File: src/rtl/vc_host_loader_pkg.sv
// Shared constants for the videocard host loader: FSM encodings, card RAM and
// control-port address map, and core count.
package vc_host_loader_pkg;

    localparam int unsigned STATE_W   = 4;
    localparam int unsigned RB_ST_W   = 2;
    localparam int unsigned CTL_AW    = 3;
    localparam int unsigned NUM_CORES = 4;

    // Main sequencer states
    localparam logic [STATE_W-1:0] S_IDLE      = 4'd0;
    localparam logic [STATE_W-1:0] S_LOAD_DATA = 4'd1;
    localparam logic [STATE_W-1:0] S_LOAD_PROG = 4'd2;
    localparam logic [STATE_W-1:0] S_CORE_EN   = 4'd3;
    localparam logic [STATE_W-1:0] S_START     = 4'd4;
    localparam logic [STATE_W-1:0] S_POLL      = 4'd5;
    localparam logic [STATE_W-1:0] S_READBACK  = 4'd6;
    localparam logic [STATE_W-1:0] S_FINISH    = 4'd7;
    localparam logic [STATE_W-1:0] S_ERROR     = 4'd8;

    // Readback unit states
    localparam logic [RB_ST_W-1:0] RB_IDLE  = 2'd0;
    localparam logic [RB_ST_W-1:0] RB_ISSUE = 2'd1;
    localparam logic [RB_ST_W-1:0] RB_WAIT  = 2'd2;
    localparam logic [RB_ST_W-1:0] RB_HOLD  = 2'd3;

    // Card memory map: bit 16 selects program memory
    localparam logic [16:0] PROG_BASE = 17'h10000;

    // Card control-port register map
    localparam logic [CTL_AW-1:0] CTL_START  = 3'd0;
    localparam logic [CTL_AW-1:0] CTL_STATUS = 3'd1;
    localparam logic [CTL_AW-1:0] CTL_CORE0  = 3'd2;

endpackage

File: src/rtl/vc_readback_unit.sv
// Readback engine: issues one card RAM read at a time from base_i upward,
// waits RD_LAT cycles, and presents each word on a valid/ready stream.
// Ports: start_i pulse begins a run of count_i words at base_i; read_o /
// address_o drive the card port; rdata_i returns data; m_data_o / m_valid_o /
// m_ready_i form the output stream; done_o pulses on the last handshake.
module vc_readback_unit
    import vc_host_loader_pkg::*;
#(
    parameter int unsigned WIDTH  = 32,
    parameter int unsigned ADDR_W = 17,
    parameter int unsigned RD_LAT = 1
) (
    input  logic              clk,
    input  logic              rst_i,
    input  logic              start_i,
    input  logic [ADDR_W-1:0] base_i,
    input  logic [ADDR_W-1:0] count_i,
    input  logic [WIDTH-1:0]  rdata_i,
    input  logic              m_ready_i,
    output logic              read_o,
    output logic [ADDR_W-1:0] address_o,
    output logic [WIDTH-1:0]  m_data_o,
    output logic              m_valid_o,
    output logic              done_o
);

    localparam int unsigned LW = (RD_LAT < 1) ? 1 : $clog2(RD_LAT + 1);

    logic [RB_ST_W-1:0] st_q, st_d;
    logic [ADDR_W-1:0]  j_q, j_d;
    logic [LW-1:0]      lat_q, lat_d;
    logic [WIDTH-1:0]   data_q, data_d;
    logic               valid_q, valid_d;

    // State and capture registers
    always_ff @(posedge clk or posedge rst_i) begin
        if (rst_i) begin
            st_q    <= RB_IDLE;
            j_q     <= '0;
            lat_q   <= '0;
            data_q  <= '0;
            valid_q <= 1'b0;
        end else begin
            st_q    <= st_d;
            j_q     <= j_d;
            lat_q   <= lat_d;
            data_q  <= data_d;
            valid_q <= valid_d;
        end
    end

    // j_q counts reads issued; the next read goes out in the same cycle the
    // held word is accepted, giving RD_LAT+1 cycles per word at full rate.
    always_comb begin
        st_d      = st_q;
        j_d       = j_q;
        lat_d     = lat_q;
        data_d    = data_q;
        valid_d   = valid_q;
        read_o    = 1'b0;
        address_o = '0;
        done_o    = 1'b0;
        case (st_q)
            RB_IDLE: begin
                if (start_i) begin
                    j_d  = '0;
                    st_d = RB_ISSUE;
                end
            end
            RB_ISSUE: begin
                read_o    = 1'b1;
                address_o = base_i + j_q;
                j_d       = j_q + ADDR_W'(1);
                lat_d     = LW'(1);
                st_d      = RB_WAIT;
            end
            RB_WAIT: begin
                if (lat_q == LW'(RD_LAT)) begin
                    data_d  = rdata_i;
                    valid_d = 1'b1;
                    st_d    = RB_HOLD;
                end else begin
                    lat_d = lat_q + LW'(1);
                end
            end
            RB_HOLD: begin
                if (m_ready_i) begin
                    valid_d = 1'b0;
                    if (j_q == count_i) begin
                        done_o = 1'b1;
                        st_d   = RB_IDLE;
                    end else begin
                        read_o    = 1'b1;
                        address_o = base_i + j_q;
                        j_d       = j_q + ADDR_W'(1);
                        lat_d     = LW'(1);
                        st_d      = RB_WAIT;
                    end
                end
            end
            default: st_d = RB_IDLE;
        endcase
    end

    assign m_data_o  = data_q;
    assign m_valid_o = valid_q;

endmodule

File: src/rtl/vc_host_loader.sv
// Host-side sequencer for videocard_top: streams data and program images into
// card RAM, enables cores, starts the card, polls for completion and streams a
// result region back out.
// Ports: cmd_start + command fields (bases, counts, core_mask); s_* image
// stream in; m_* readback stream out; busy/done/err status; vc_* card memory
// port; ctl_* card control port.
module vc_host_loader
    import vc_host_loader_pkg::*;
#(
    parameter int unsigned WIDTH   = 32,
    parameter int unsigned ADDR_W  = 17,
    parameter int unsigned RD_LAT  = 1,
    parameter int unsigned TIMEOUT = 65535
) (
    input  logic                 clk,
    input  logic                 reset_sink_reset,
    input  logic                 cmd_start,
    input  logic [ADDR_W-1:0]    data_base,
    input  logic [ADDR_W-1:0]    data_count,
    input  logic [ADDR_W-1:0]    prog_count,
    input  logic [ADDR_W-1:0]    rb_base,
    input  logic [ADDR_W-1:0]    rb_count,
    input  logic [NUM_CORES-1:0] core_mask,
    input  logic [WIDTH-1:0]     s_data,
    input  logic                 s_valid,
    output logic                 s_ready,
    output logic [WIDTH-1:0]     m_data,
    output logic                 m_valid,
    input  logic                 m_ready,
    output logic                 busy,
    output logic                 done,
    output logic                 err,
    output logic [ADDR_W-1:0]    vc_address,
    output logic [WIDTH-1:0]     vc_wdata,
    output logic                 vc_write,
    output logic                 vc_read,
    input  logic [WIDTH-1:0]     vc_rdata,
    output logic [3:0]           vc_byteenable,
    output logic [CTL_AW-1:0]    ctl_address,
    output logic [WIDTH-1:0]     ctl_wdata,
    output logic                 ctl_write,
    output logic                 ctl_read,
    input  logic [WIDTH-1:0]     ctl_rdata
);

    localparam int unsigned PCW = $clog2(TIMEOUT + 1);

    logic [STATE_W-1:0]   state_q, state_d;
    logic [ADDR_W-1:0]    idx_q, idx_d;
    logic [ADDR_W-1:0]    data_base_q, data_base_d, data_cnt_q, data_cnt_d;
    logic [ADDR_W-1:0]    prog_cnt_q, prog_cnt_d;
    logic [ADDR_W-1:0]    rb_base_q, rb_base_d, rb_cnt_q, rb_cnt_d;
    logic [NUM_CORES-1:0] mask_q, mask_d;
    logic [PCW-1:0]       poll_q, poll_d;
    logic                 done_q, done_d, err_q, err_d;
    logic                 rb_start_c, rb_done_c, rb_read_c;
    logic [ADDR_W-1:0]    rb_address_c;
    logic                 unused_ctl_c;

    assign unused_ctl_c = ^ctl_rdata[WIDTH-1:1];

    // Sequencer registers
    always_ff @(posedge clk or posedge reset_sink_reset) begin
        if (reset_sink_reset) begin
            state_q     <= S_IDLE;
            idx_q       <= '0;
            data_base_q <= '0;
            data_cnt_q  <= '0;
            prog_cnt_q  <= '0;
            rb_base_q   <= '0;
            rb_cnt_q    <= '0;
            mask_q      <= '0;
            poll_q      <= '0;
            done_q      <= 1'b0;
            err_q       <= 1'b0;
        end else begin
            state_q     <= state_d;
            idx_q       <= idx_d;
            data_base_q <= data_base_d;
            data_cnt_q  <= data_cnt_d;
            prog_cnt_q  <= prog_cnt_d;
            rb_base_q   <= rb_base_d;
            rb_cnt_q    <= rb_cnt_d;
            mask_q      <= mask_d;
            poll_q      <= poll_d;
            done_q      <= done_d;
            err_q       <= err_d;
        end
    end

    // Next-state logic
    always_comb begin
        state_d     = state_q;
        idx_d       = idx_q;
        data_base_d = data_base_q;
        data_cnt_d  = data_cnt_q;
        prog_cnt_d  = prog_cnt_q;
        rb_base_d   = rb_base_q;
        rb_cnt_d    = rb_cnt_q;
        mask_d      = mask_q;
        poll_d      = poll_q;
        done_d      = done_q;
        err_d       = err_q;
        rb_start_c  = 1'b0;
        case (state_q)
            S_IDLE: begin
                if (cmd_start) begin
                    data_base_d = data_base;
                    data_cnt_d  = data_count;
                    prog_cnt_d  = prog_count;
                    rb_base_d   = rb_base;
                    rb_cnt_d    = rb_count;
                    mask_d      = core_mask;
                    done_d      = 1'b0;
                    err_d       = 1'b0;
                    idx_d       = '0;
                    if (data_count != '0)      state_d = S_LOAD_DATA;
                    else if (prog_count != '0) state_d = S_LOAD_PROG;
                    else                       state_d = S_CORE_EN;
                end
            end
            S_LOAD_DATA: begin
                if (s_valid) begin
                    if (idx_q == data_cnt_q - ADDR_W'(1)) begin
                        idx_d   = '0;
                        state_d = (prog_cnt_q != '0) ? S_LOAD_PROG : S_CORE_EN;
                    end else begin
                        idx_d = idx_q + ADDR_W'(1);
                    end
                end
            end
            S_LOAD_PROG: begin
                if (s_valid) begin
                    if (idx_q == prog_cnt_q - ADDR_W'(1)) begin
                        idx_d   = '0;
                        state_d = S_CORE_EN;
                    end else begin
                        idx_d = idx_q + ADDR_W'(1);
                    end
                end
            end
            S_CORE_EN: begin
                if (idx_q[1:0] == 2'(NUM_CORES - 1)) begin
                    idx_d   = '0;
                    state_d = S_START;
                end else begin
                    idx_d = idx_q + ADDR_W'(1);
                end
            end
            S_START: begin
                poll_d  = '0;
                state_d = S_POLL;
            end
            S_POLL: begin
                // Status read issued on entry returns one cycle later.
                if ((poll_q != '0) && ctl_rdata[0]) begin
                    if (rb_cnt_q != '0) begin
                        rb_start_c = 1'b1;
                        state_d    = S_READBACK;
                    end else begin
                        state_d = S_FINISH;
                    end
                end else if (poll_q == PCW'(TIMEOUT - 1)) begin
                    state_d = S_ERROR;
                end else begin
                    poll_d = poll_q + PCW'(1);
                end
            end
            S_READBACK: begin
                if (rb_done_c) state_d = S_FINISH;
            end
            S_FINISH: begin
                done_d  = 1'b1;
                state_d = S_IDLE;
            end
            S_ERROR: begin
                err_d   = 1'b1;
                state_d = S_IDLE;
            end
            default: state_d = S_IDLE;
        endcase
    end

    // Load writes follow the stream handshake in the same cycle.
    assign s_ready  = (state_q == S_LOAD_DATA) || (state_q == S_LOAD_PROG);
    assign vc_write = s_ready && s_valid;
    assign vc_wdata = vc_write ? s_data : '0;
    assign vc_read  = rb_read_c;

    // Card memory address and control-port decode
    always_comb begin
        vc_address  = rb_address_c;
        ctl_address = '0;
        ctl_wdata   = '0;
        ctl_write   = 1'b0;
        ctl_read    = 1'b0;
        case (state_q)
            S_LOAD_DATA: vc_address = data_base_q + idx_q;
            S_LOAD_PROG: vc_address = ADDR_W'(PROG_BASE) | ADDR_W'(idx_q[15:0]);
            S_CORE_EN: begin
                ctl_write   = 1'b1;
                ctl_address = CTL_CORE0 + CTL_AW'(idx_q[1:0]);
                ctl_wdata   = WIDTH'(mask_q[idx_q[1:0]]);
            end
            S_START: begin
                ctl_write   = 1'b1;
                ctl_address = CTL_START;
                ctl_wdata   = WIDTH'(1);
            end
            S_POLL: begin
                ctl_read    = 1'b1;
                ctl_address = CTL_STATUS;
            end
            default: ;
        endcase
    end

    assign busy          = (state_q != S_IDLE);
    assign done          = done_q;
    assign err           = err_q;
    assign vc_byteenable = 4'b1111;

    vc_readback_unit #(
        .WIDTH  (WIDTH),
        .ADDR_W (ADDR_W),
        .RD_LAT (RD_LAT)
    ) u_readback (
        .clk       (clk),
        .rst_i     (reset_sink_reset),
        .start_i   (rb_start_c),
        .base_i    (rb_base_q),
        .count_i   (rb_cnt_q),
        .rdata_i   (vc_rdata),
        .m_ready_i (m_ready),
        .read_o    (rb_read_c),
        .address_o (rb_address_c),
        .m_data_o  (m_data),
        .m_valid_o (m_valid),
        .done_o    (rb_done_c)
    );

endmodule

File: config.mk
export PLATFORM = ihp-sg13g2
export DESIGN_NAME = vc_host_loader
export DESIGN_NICKNAME = d
export VERILOG_FILES = /design/src/rtl/vc_host_loader_pkg.sv /design/src/rtl/vc_readback_unit.sv /design/src/rtl/vc_host_loader.sv
export SDC_FILE = /design/constraint.sdc
export NUM_CORES = 1
export LEC_CHECK = 0
export BUFFER_PORTS_ARGS = -buffer_cell sg13g2_buf_2
export CAP_MARGIN = 20
export CORE_MARGIN = 20
export CORE_UTILIZATION = 50
export DETAILED_ROUTE_END_ITERATION = 12
export PLACE_DENSITY = 0.77
export SLEW_MARGIN = 30
export SYNTH_ARGS = -nofsm -noshare
export SYNTH_HDL_FRONTEND = slang
export SYNTH_SLANG_ARGS = --single-unit
File: constraint.sdc
create_clock -name clk -period 8 [get_ports clk]
set_input_delay 0.4 -clock clk [delete_from_list [all_inputs] [get_ports clk]]
set_output_delay 0.4 -clock clk [all_outputs]
set_load 0.05 [all_outputs]
File: ihp-sg13g2_excerpts/config.mk
# Excerpt of ihp-sg13g2/config.mk
# A value set with ?= is a default, which the design's own settings replace.
export DONT_USE_CELLS += \
sg13g2_lgcp_1 \
sg13g2_sighold \
sg13g2_slgcp_1 \
sg13g2_dfrbp_2
export MIN_ROUTING_LAYER    ?= Metal2
export MAX_ROUTING_LAYER    ?= Metal5
File: ihp-sg13g2_excerpts/tech.lef
# Excerpt of ihp-sg13g2/lef/sg13g2_tech.lef
LAYER Metal2
  TYPE ROUTING ;
  DIRECTION VERTICAL ;
  PITCH 0.48 ;
  WIDTH 0.20 ;
END Metal2
LAYER Metal3
  TYPE ROUTING ;
  DIRECTION HORIZONTAL ;
  PITCH 0.42 ;
  WIDTH 0.20 ;
END Metal3
LAYER Metal4
  TYPE ROUTING ;
  DIRECTION VERTICAL ;
  PITCH 0.48 ;
  WIDTH 0.20 ;
END Metal4
LAYER Metal5
  TYPE ROUTING ;
  DIRECTION HORIZONTAL ;
  PITCH 0.42 ;
  WIDTH 0.20 ;
END Metal5
# Excerpt of ihp-sg13g2/lef/sg13g2_stdcell.lef
SITE CoreSite
  CLASS CORE ;
  SIZE 0.48 BY 3.78 ;
END CoreSite
File: ihp-sg13g2_excerpts/setRC.tcl
# Excerpt of ihp-sg13g2/setRC.tcl
# kohm/um and pF/um, for estimates until the routed wires are extracted.
set_layer_rc -layer Metal2 -resistance 2.53519E-03 -capacitance 1.69121E-04
set_layer_rc -layer Metal3 -resistance 1.54329E-03 -capacitance 1.82832E-04
set_layer_rc -layer Metal4 -resistance 6.31424E-04 -capacitance 1.66454E-04
set_layer_rc -layer Metal5 -resistance 6.84051E-04 -capacitance 8.57431E-05
set_wire_rc -signal -resistance 2.07259E-03 -capacitance 1.73072E-04
set_wire_rc -clock -resistance 2.48603E-03 -capacitance 1.44812E-04
File: ihp-sg13g2_excerpts/cells.lib
/* An excerpt, not the whole library; the values are those that the flow read. It holds, for a
   selection of cell families, the type with the most total area after synthesis. Some cells of the
   worst setup path after synthesis are included. Delay tables are given for some arcs of that path.
   Where several tables fit an arc's edges, the slowest sets its delay; tables that set no delay on
   this path are left out. Further tables are examples, with their first few index points only.
   Other cells, attributes and tables are omitted. */
/* ihp-sg13g2/lib/sg13g2_stdcell_typ_1p20V_25C.lib */
library (sg13g2_stdcell_typ_1p20V_25C) {
  delay_model : table_lookup;
  capacitive_load_unit (1,pf);
  leakage_power_unit : "1pW";
  time_unit : "1ns";
  voltage_unit : "1V";
  nom_temperature : 25;
  nom_voltage : 1.2;
  operating_conditions (sg13g2_stdcell_typ_1p20V_25C) {
    process : 1;
    temperature : 25;
    voltage : 1.2;
  }
  lu_table_template (TIMING_DELAY_7x7ds1) {
    variable_1 : input_net_transition;
    variable_2 : total_output_net_capacitance;
  }
  power_lut_template (passive_POWER_7x1ds1) {
    variable_1 : input_transition_time;
  }
  cell (sg13g2_a221oi_1) {
    area : 14.5152;
    pin (Y) {
      direction : "output";
      function : "!((A1*A2)+(B1*B2)+C1)";
      timing () {
        related_pin : "B2";
        timing_sense : negative_unate;
        timing_type : combinational;
        when : "(A1 * !A2 * B1 * !C1)";
        cell_fall (TIMING_DELAY_7x7ds1) {
          index_1 ("0.0186, 0.0966, 0.174, 0.3294, 0.6408, 1.263, 2.5074");
          index_2 ("0.001, 0.0234, 0.039, 0.0648, 0.108, 0.18, 0.3");
          values ( \
            "0.0498867, 0.144557, 0.208951, 0.315094, 0.492748, 0.787983, 1.27972", \
            "0.0800068, 0.18212, 0.247017, 0.353326, 0.530963, 0.826473, 1.31815", \
            "0.100425, 0.214726, 0.282057, 0.389489, 0.567224, 0.862767, 1.35506", \
            "0.129374, 0.268733, 0.343758, 0.457696, 0.638548, 0.934714, 1.42675", \
            "0.1694, 0.353987, 0.444873, 0.575019, 0.771857, 1.07811, 1.5724", \
            "0.220905, 0.479876, 0.597688, 0.762222, 0.994104, 1.3355, 1.85523", \
            "0.286116, 0.650508, 0.818112, 1.03769, 1.33628, 1.75066, 2.34459" \
          );
        }
      }
    }
    pin (A1) {
      direction : "input";
      capacitance : 0.00296655;
      rise_capacitance : 0.00294125;
      fall_capacitance : 0.00299185;
    }
    pin (A2) {
      direction : "input";
      capacitance : 0.00300247;
      rise_capacitance : 0.00305076;
      fall_capacitance : 0.00295419;
    }
    pin (B1) {
      direction : "input";
      capacitance : 0.00292453;
      rise_capacitance : 0.00291621;
      fall_capacitance : 0.00293285;
    }
    pin (B2) {
      direction : "input";
      capacitance : 0.00302059;
      rise_capacitance : 0.00308525;
      fall_capacitance : 0.00295594;
    }
    pin (C1) {
      direction : "input";
      capacitance : 0.0028559;
      rise_capacitance : 0.00293337;
      fall_capacitance : 0.00277843;
    }
  }
  cell (sg13g2_dfrbpq_1) {
    area : 48.9888;
    cell_leakage_power : 510.516;
    pin (Q) {
      direction : "output";
      function : "IQ";
      timing () {
        related_pin : "CLK";
        timing_sense : non_unate;
        timing_type : rising_edge;
        cell_rise (TIMING_DELAY_7x7ds1) {
          index_1 ("0.0186, 0.0966, 0.174, 0.3294, 0.6408, 1.263, 2.5074");
          index_2 ("0.001, 0.0234, 0.039, 0.0648, 0.108, 0.18, 0.3");
          values ( \
            "0.156312, 0.221556, 0.264872, 0.336742, 0.456284, 0.655461, 0.98727", \
            "0.193883, 0.259702, 0.303134, 0.374646, 0.494267, 0.693571, 1.02603", \
            "0.219552, 0.28525, 0.328671, 0.400172, 0.519756, 0.718981, 1.05283", \
            "0.258003, 0.323679, 0.367198, 0.438686, 0.558207, 0.75734, 1.0894", \
            "0.313349, 0.378983, 0.422406, 0.494019, 0.613563, 0.812697, 1.14462", \
            "0.389671, 0.455303, 0.498808, 0.570266, 0.689911, 0.889149, 1.22102", \
            "0.492522, 0.55849, 0.601935, 0.673454, 0.793027, 0.992345, 1.32417" \
          );
        }
      }
    }
    pin (CLK) {
      direction : "input";
      capacitance : 0.00276968;
      rise_capacitance : 0.00296935;
      fall_capacitance : 0.00253673;
      internal_power () {
        rise_power (passive_POWER_7x1ds1) {
          index_1 ("0.0186, 0.0966, 0.174");
          values ( \
            "0.0110468, 0.0106605, 0.0106869" \
          );
        }
      }
    }
    pin (D) {
      direction : "input";
      capacitance : 0.00141962;
      rise_capacitance : 0.00140953;
      fall_capacitance : 0.00142972;
    }
    pin (RESET_B) {
      direction : "input";
      capacitance : 0.00508666;
      rise_capacitance : 0.00509659;
      fall_capacitance : 0.00507838;
    }
    ff (IQ,IQN) {
      clear : "RESET_B'";
      clocked_on : "CLK";
      next_state : "D";
    }
  }
  cell (sg13g2_mux2_1) {
    area : 18.144;
    cell_leakage_power : 246.339;
    pin (X) {
      direction : "output";
      function : "(!S*A0)+(S*A1)";
    }
    pin (A0) {
      direction : "input";
      capacitance : 0.00278055;
      rise_capacitance : 0.00282301;
      fall_capacitance : 0.00273808;
    }
    pin (A1) {
      direction : "input";
      capacitance : 0.00288461;
      rise_capacitance : 0.0029269;
      fall_capacitance : 0.00284232;
    }
    pin (S) {
      direction : "input";
      capacitance : 0.00505031;
      rise_capacitance : 0.00509659;
      fall_capacitance : 0.00500403;
    }
  }
  cell (sg13g2_o21ai_1) {
    area : 9.072;
    pin (Y) {
      direction : "output";
      function : "!((A1+A2)*B1)";
      timing () {
        related_pin : "A2";
        timing_sense : negative_unate;
        timing_type : combinational;
        cell_rise (TIMING_DELAY_7x7ds1) {
          index_1 ("0.0186, 0.0966, 0.174, 0.3294, 0.6408, 1.263, 2.5074");
          index_2 ("0.001, 0.0234, 0.039, 0.0648, 0.108, 0.18, 0.3");
          values ( \
            "0.0584838, 0.216364, 0.323736, 0.501108, 0.797254, 1.29094, 2.11355", \
            "0.0878974, 0.251992, 0.359716, 0.537206, 0.834034, 1.32767, 2.1505", \
            "0.108542, 0.286795, 0.394957, 0.572486, 0.869307, 1.3633, 2.186", \
            "0.138326, 0.351492, 0.466028, 0.646014, 0.942668, 1.43697, 2.25916", \
            "0.182284, 0.454787, 0.590403, 0.787454, 1.09313, 1.58775, 2.4096", \
            "0.246029, 0.602823, 0.773941, 1.01491, 1.36082, 1.8818, 2.7062", \
            "0.341258, 0.812032, 1.03885, 1.34698, 1.78162, 2.39048, 3.28783" \
          );
        }
      }
    }
    pin (A1) {
      direction : "input";
      capacitance : 0.00337155;
      rise_capacitance : 0.00346418;
      fall_capacitance : 0.00327892;
    }
    pin (A2) {
      direction : "input";
      capacitance : 0.0033406;
      rise_capacitance : 0.00352754;
      fall_capacitance : 0.00315366;
    }
    pin (B1) {
      direction : "input";
      capacitance : 0.00320963;
      rise_capacitance : 0.00329962;
      fall_capacitance : 0.00311964;
    }
  }
  cell (sg13g2_xnor2_1) {
    area : 14.5152;
    cell_leakage_power : 194.767;
    pin (Y) {
      direction : "output";
      function : "!(A^B)";
    }
    pin (A) {
      direction : "input";
      capacitance : 0.00562179;
      rise_capacitance : 0.00565498;
      fall_capacitance : 0.0055886;
    }
    pin (B) {
      direction : "input";
      capacitance : 0.00508831;
      rise_capacitance : 0.00510961;
      fall_capacitance : 0.00506701;
    }
  }
}
**The excerpt's cells in the synthesized netlist**

Cells by type:

| cell | count | area (um^2) |
|---|---|---|
| dfrbpq_1 | 181 | 8,867.0 |
| mux2_1 | 130 | 2,358.7 |
| xnor2_1 | 70 | 1,016.1 |
| o21ai_1 | 73 | 662.3 |
| a221oi_1 | 12 | 174.2 |
| other types (35) | 777 | 7,245.8 |
| all cells | 1,243 | 20,324.0 |

**Worst setup path after synthesis, arc by arc**

Ideal clock, no wire load.

- Path kind: flip-flop to output port
- Clock arrival at the launching flip-flop: 0.0000 ns

Arcs:

| cell | pins | transitions | slew at the input (ns) | fanout | load capacitance (pF) | arc delay (ns) | arrival at the output (ns) |
|---|---|---|---|---|---|---|---|
| dfrbpq_1 | CLK -> Q | rise -> rise | 0.0000 | 1 | 0.0087 | 0.1698 | 0.1698 |
| buf_8 | A -> X | rise -> rise | 0.0467 | 5 | 0.0161 | 0.0754 | 0.2452 |
| a22oi_1 | A2 -> Y | rise -> fall | 0.0229 | 3 | 0.0114 | 0.0943 | 0.3395 |
| o21ai_1 | A2 -> Y | fall -> rise | 0.0966 | 2 | 0.0064 | 0.1273 | 0.4669 |
| a221oi_1 | B2 -> Y | rise -> fall | 0.1081 | 4 | 0.0117 | 0.1326 | 0.5995 |
| a22oi_1 | B1 -> Y | fall -> rise | 0.1202 | 1 | 0.0039 | 0.1120 | 0.7116 |
| buf_4 | A -> X | rise -> rise | 0.0868 | 5 | 0.0173 | 0.1208 | 0.8324 |
| a221oi_1 | A2 -> Y | rise -> fall | 0.0372 | 2 | 0.0056 | 0.0838 | 0.9162 |
| or4_2 | A -> X | fall -> fall | 0.0981 | 2 | 0.0058 | 0.2692 | 1.1854 |
| a221oi_1 | C1 -> Y | fall -> rise | 0.0567 | 2 | 0.0092 | 0.1367 | 1.3221 |
| o21ai_1 | A1 -> Y | rise -> fall | 0.1835 | 3 | 0.0087 | 0.1319 | 1.4540 |
| nand2_1 | B -> Y | fall -> rise | 0.0875 | 2 | 0.0055 | 0.0652 | 1.5193 |
| or3_1 | A -> X | rise -> rise | 0.0489 | 1 | 0.0031 | 0.0869 | 1.6062 |
| nand4_1 | C -> Y | rise -> fall | 0.0263 | 1 | 0.0500 | 0.4689 | 2.0751 |

- Arrival time: 2.0751 ns
- Required time: 7.6000 ns
- Slack: 5.5249 ns

==> impl_metrics.csv <==
group,metric,value,unit
status,status,"finished with violations",
status,violations,"fanout limit",
floorplanning,initial_core_util,0.514,
synthesis,yosysWarnings,1,
route,routedWlPerCell,29.9,um
setup_path,startpoint_type,"flop",
power,ir_worst_vdd,2.99,mV
clock_tree,clkSinkCount,181,
floorplanning,die_area,0.0584,mm2
synthesis,avgSynthCellArea,16.4,um2
setup_path,cp_cell_sequence,"nor2_1 -> nor4_1 -> a221oi_1 -> a22oi_1 -> a221oi_1 -> or4_2 -> a221oi_1 -> nor2_2 -> mux2_1 -> o21ai_1 -> nand3_1 -> buf_2",
layout,final_common_cell,"buf_2",
route,drc_errors,0,
synthesis,yosysTopAreaCell,"dfrbpq_1",
power,sw_frac_of_total,0.325,
clock_tree,ctsRootBufferMaster,"buf_8",
layout,multi_input_area,0.0101,mm2
route,drt-metal2-wl,24.2,mm
synthesis,ys_seq_elements,181,
synthesis,synthFlopType,"dfrbpq_1",
hold_path,hp-class,"in -> reg",
setup_path,crit_slowest_cell,"dfrbpq_1",
grt,grt_usage,0.101,
power,total_power,4.17,mW
route,via_count,9421,
timing,whs,0.217,ns
clock_tree,cts_tree,"done",
place,place_congestion,0.584,
grt,antenna_found_initial,0,
clock_tree,clk_latency,0.37,ns
synthesis,seq_area_frac_synth,0.436,
setup_path,endpoint_kind,"output pin",
floorplanning,die_x,242,um
layout,finalNonFillerCells,1542,
synthesis,ys_types,40,
power,switching_power,1.36,mW
layout,fill_cells,2009,
power,p_seq_frac,0.444,
layout,final_cell_mix,"buf_2, dfrbpq_1, mux2_1",
place,dp_slack,5.24,ns
clock_tree,clk_pin_slew,0.03,ns
power,power.density,174,mW/mm2
job,drv_cap,0,
timing,tns,0,ns
floorplanning,top_level_ports,319,
route,first_iter_violations,484,
synthesis,netlist_area,0.0203,mm2
setup_path,critPathArrivalTime,2.76,ns
timing,period_share,0.395,
floorplanning,coreArea,0.0395,mm2
place,hpwlAfterDp,37.3,mm
setup_path,critical_path.max_fanout,8,
timing,setup-violations-final,0,
setup_path,critPathRequiredTime,7.60,ns
route,drt_pass1_iterations,5,
synthesis,synth_top_area_share,0.436,
clock_tree,cts_setup_buffers,0,
layout,antenna_cells,0,
synthesis,yosys-top-cells-area,"dfrbpq_1, mux2_1, xnor2_1",
floorplanning,core.rowCount,52,
route,via_per_inst,6.11,
clock_tree,post_cts_resized,0,
power,leakagePower,1140,nW
timing,fmax,316,MHz
synthesis,syn_inst,1243,
power,power.internal,2.81,mW
floorplanning,tapCellCount,0,
route,wl_metal3,20.7,mm
timing,grt_setup_unrepaired,"no",
clock_tree,postCtsHoldBufs,0,
timing,fin_crit,3.16,ns
route,metal4_length,1.31,mm
layout,layout-drive-gt1-share,0.204,
timing,clock_skew,0.0140,ns
layout,seqCellArea,0.00887,mm2
clock_tree,h-tree-depth,5,
route,routed_wl,46.2,mm
grt,grt_pass1_vias,9750,
place,dp_cells,1482,
clock_tree,cts_made_buffers,49,
setup_path,crit_type,"reg -> out",
timing,drv_fanout,1,
grt,grt_remaining_overflow,0,
place,io_buffers,252,
timing,setup_ws,4.84,ns
timing,slew_headroom,0.797,
timing,drv_slew,0,
power,p_comb_frac,0.342,
layout,area_delta_synth_final,17.8,%
grt,grt_max_degree,17,
grt,grt_pass1_wl,68.6,mm
power,p_clk_frac,0.214,
setup_path,slowest_delay,0.30,ns
clock_tree,clockBufferDepth,3,
setup_path,crit_path_frequent_cell,"a221oi_1",
floorplanning,die_h,242,um
route,ant_nets,0,
layout,layout.nets,1723,
timing,finalHoldViolations,0,
timing,worst-slew-pin-transition,0.509,ns
## layout make-up
cell class | instances | share of cell area
multi-input cells | 886 | 0.423
repair buffers | 338 | 0.122
flip-flops and latches | 181 | 0.370
tie cells | 35 | 0.0106
inverters | 42 | 0.00962
clock inverters | 11 | 0.00250
clock buffers | 49 | 0.0628
## stage by stage
step | util | area [um2]
2_1_floorplan | - | 20600
3_3_place_gp | 0.566 | 22400
3_5_place_dp | 0.566 | 22400
4_1_cts | 0.606 | 24000
5_1_grt | 0.606 | 24000
6_report | 0.606 | 24000
## final timing paths
check                            startpoint                 endpoint  slack [ns]  depth (start not counted)
hold reg to reg                        done                     done        0.30                          2
hold / removal                   rb_base[6]             rb_base_q[6]        0.22                          2
setup reg to reg              prog_cnt_q[1]                idx_q[11]        5.48                         11
max in group asynchronous  reset_sink_reset  u_readback.m_data_o[26]        6.46                          7
min in group asynchronous  reset_sink_reset            rb_base_q[14]        0.59                          3
setup / recovery                   idx_q[5]           vc_address[15]        4.84                         12
## critical path, delay by kind of cell, from the launching register on
kind	cells	cell delay, ns
buffers and inverters	1	0.19
muxes	1	0.14
AOI/OAI and AO/OA	5	0.85
DFF	1	0.30
and+or+nand+nor	5	0.91
## cells in the mapped netlist (30+ instances only)
master / number
nand2_1: 58
xor2_1: 62
o21ai_1: 73
nor2_1: 114
inv_1: 41
buf_1: 110
and2_1: 54
dfrbpq_1: 181
nand3_1: 41
a21oi_1: 44
nor3_1: 30
xnor2_1: 70
mux2_1: 130
## cell families after synthesis
| logic type | after synthesis | synth area share |
|---|---|---|
| AOI/OAI and AO/OA | 170 | 0.0842 |
| xor gates and xnor gates | 132 | 0.0943 |
| buffers and inverters | 174 | 0.0648 |
| DFF | 181 | 0.436 |
| muxes | 131 | 0.118 |
| other | 2 | 0.000714 |
| and+or+nand+nor | 453 | 0.202 |
## power groups by stage
| stage | clock network (mW) | logic [mW] | registers (mW) |
|---|---|---|---|
| global placement | 0 | 1.38 | 1.85 |
| detailed placement | 0 | 1.41 | 1.86 |
| finish | 0.893 | 1.43 | 1.85 |
| floorplan | 0 | 1.10 | 1.81 |
| CTS | 0.898 | 1.42 | 1.85 |
| global route | 0.935 | 1.54 | 1.88 |
## routing by layer
metal   share of wire  up-vias  track usage
Metal1              -     4903            -
Metal2           0.52     4312        0.245
Metal3           0.45      206        0.165
Metal4          0.028        0      0.00374
Metal5              0        -            0
## flip-flops by register name, indices dropped and copies added, names as in the netlist
signal                flops
u_readback.m_data_o      32
idx_q                    17
done                      1
rb_base_q                17
u_readback.lat_q          1
prog_cnt_q               17
mask_q                    4
u_readback.j_q           17
poll_q                   16
state_q                   4
u_readback.st_q           2
data_cnt_q               17
u_readback.m_valid_o      1
data_base_q              17
rb_cnt_q                 17
err                       1
Note: power is estimated with default switching activity, not from simulation.
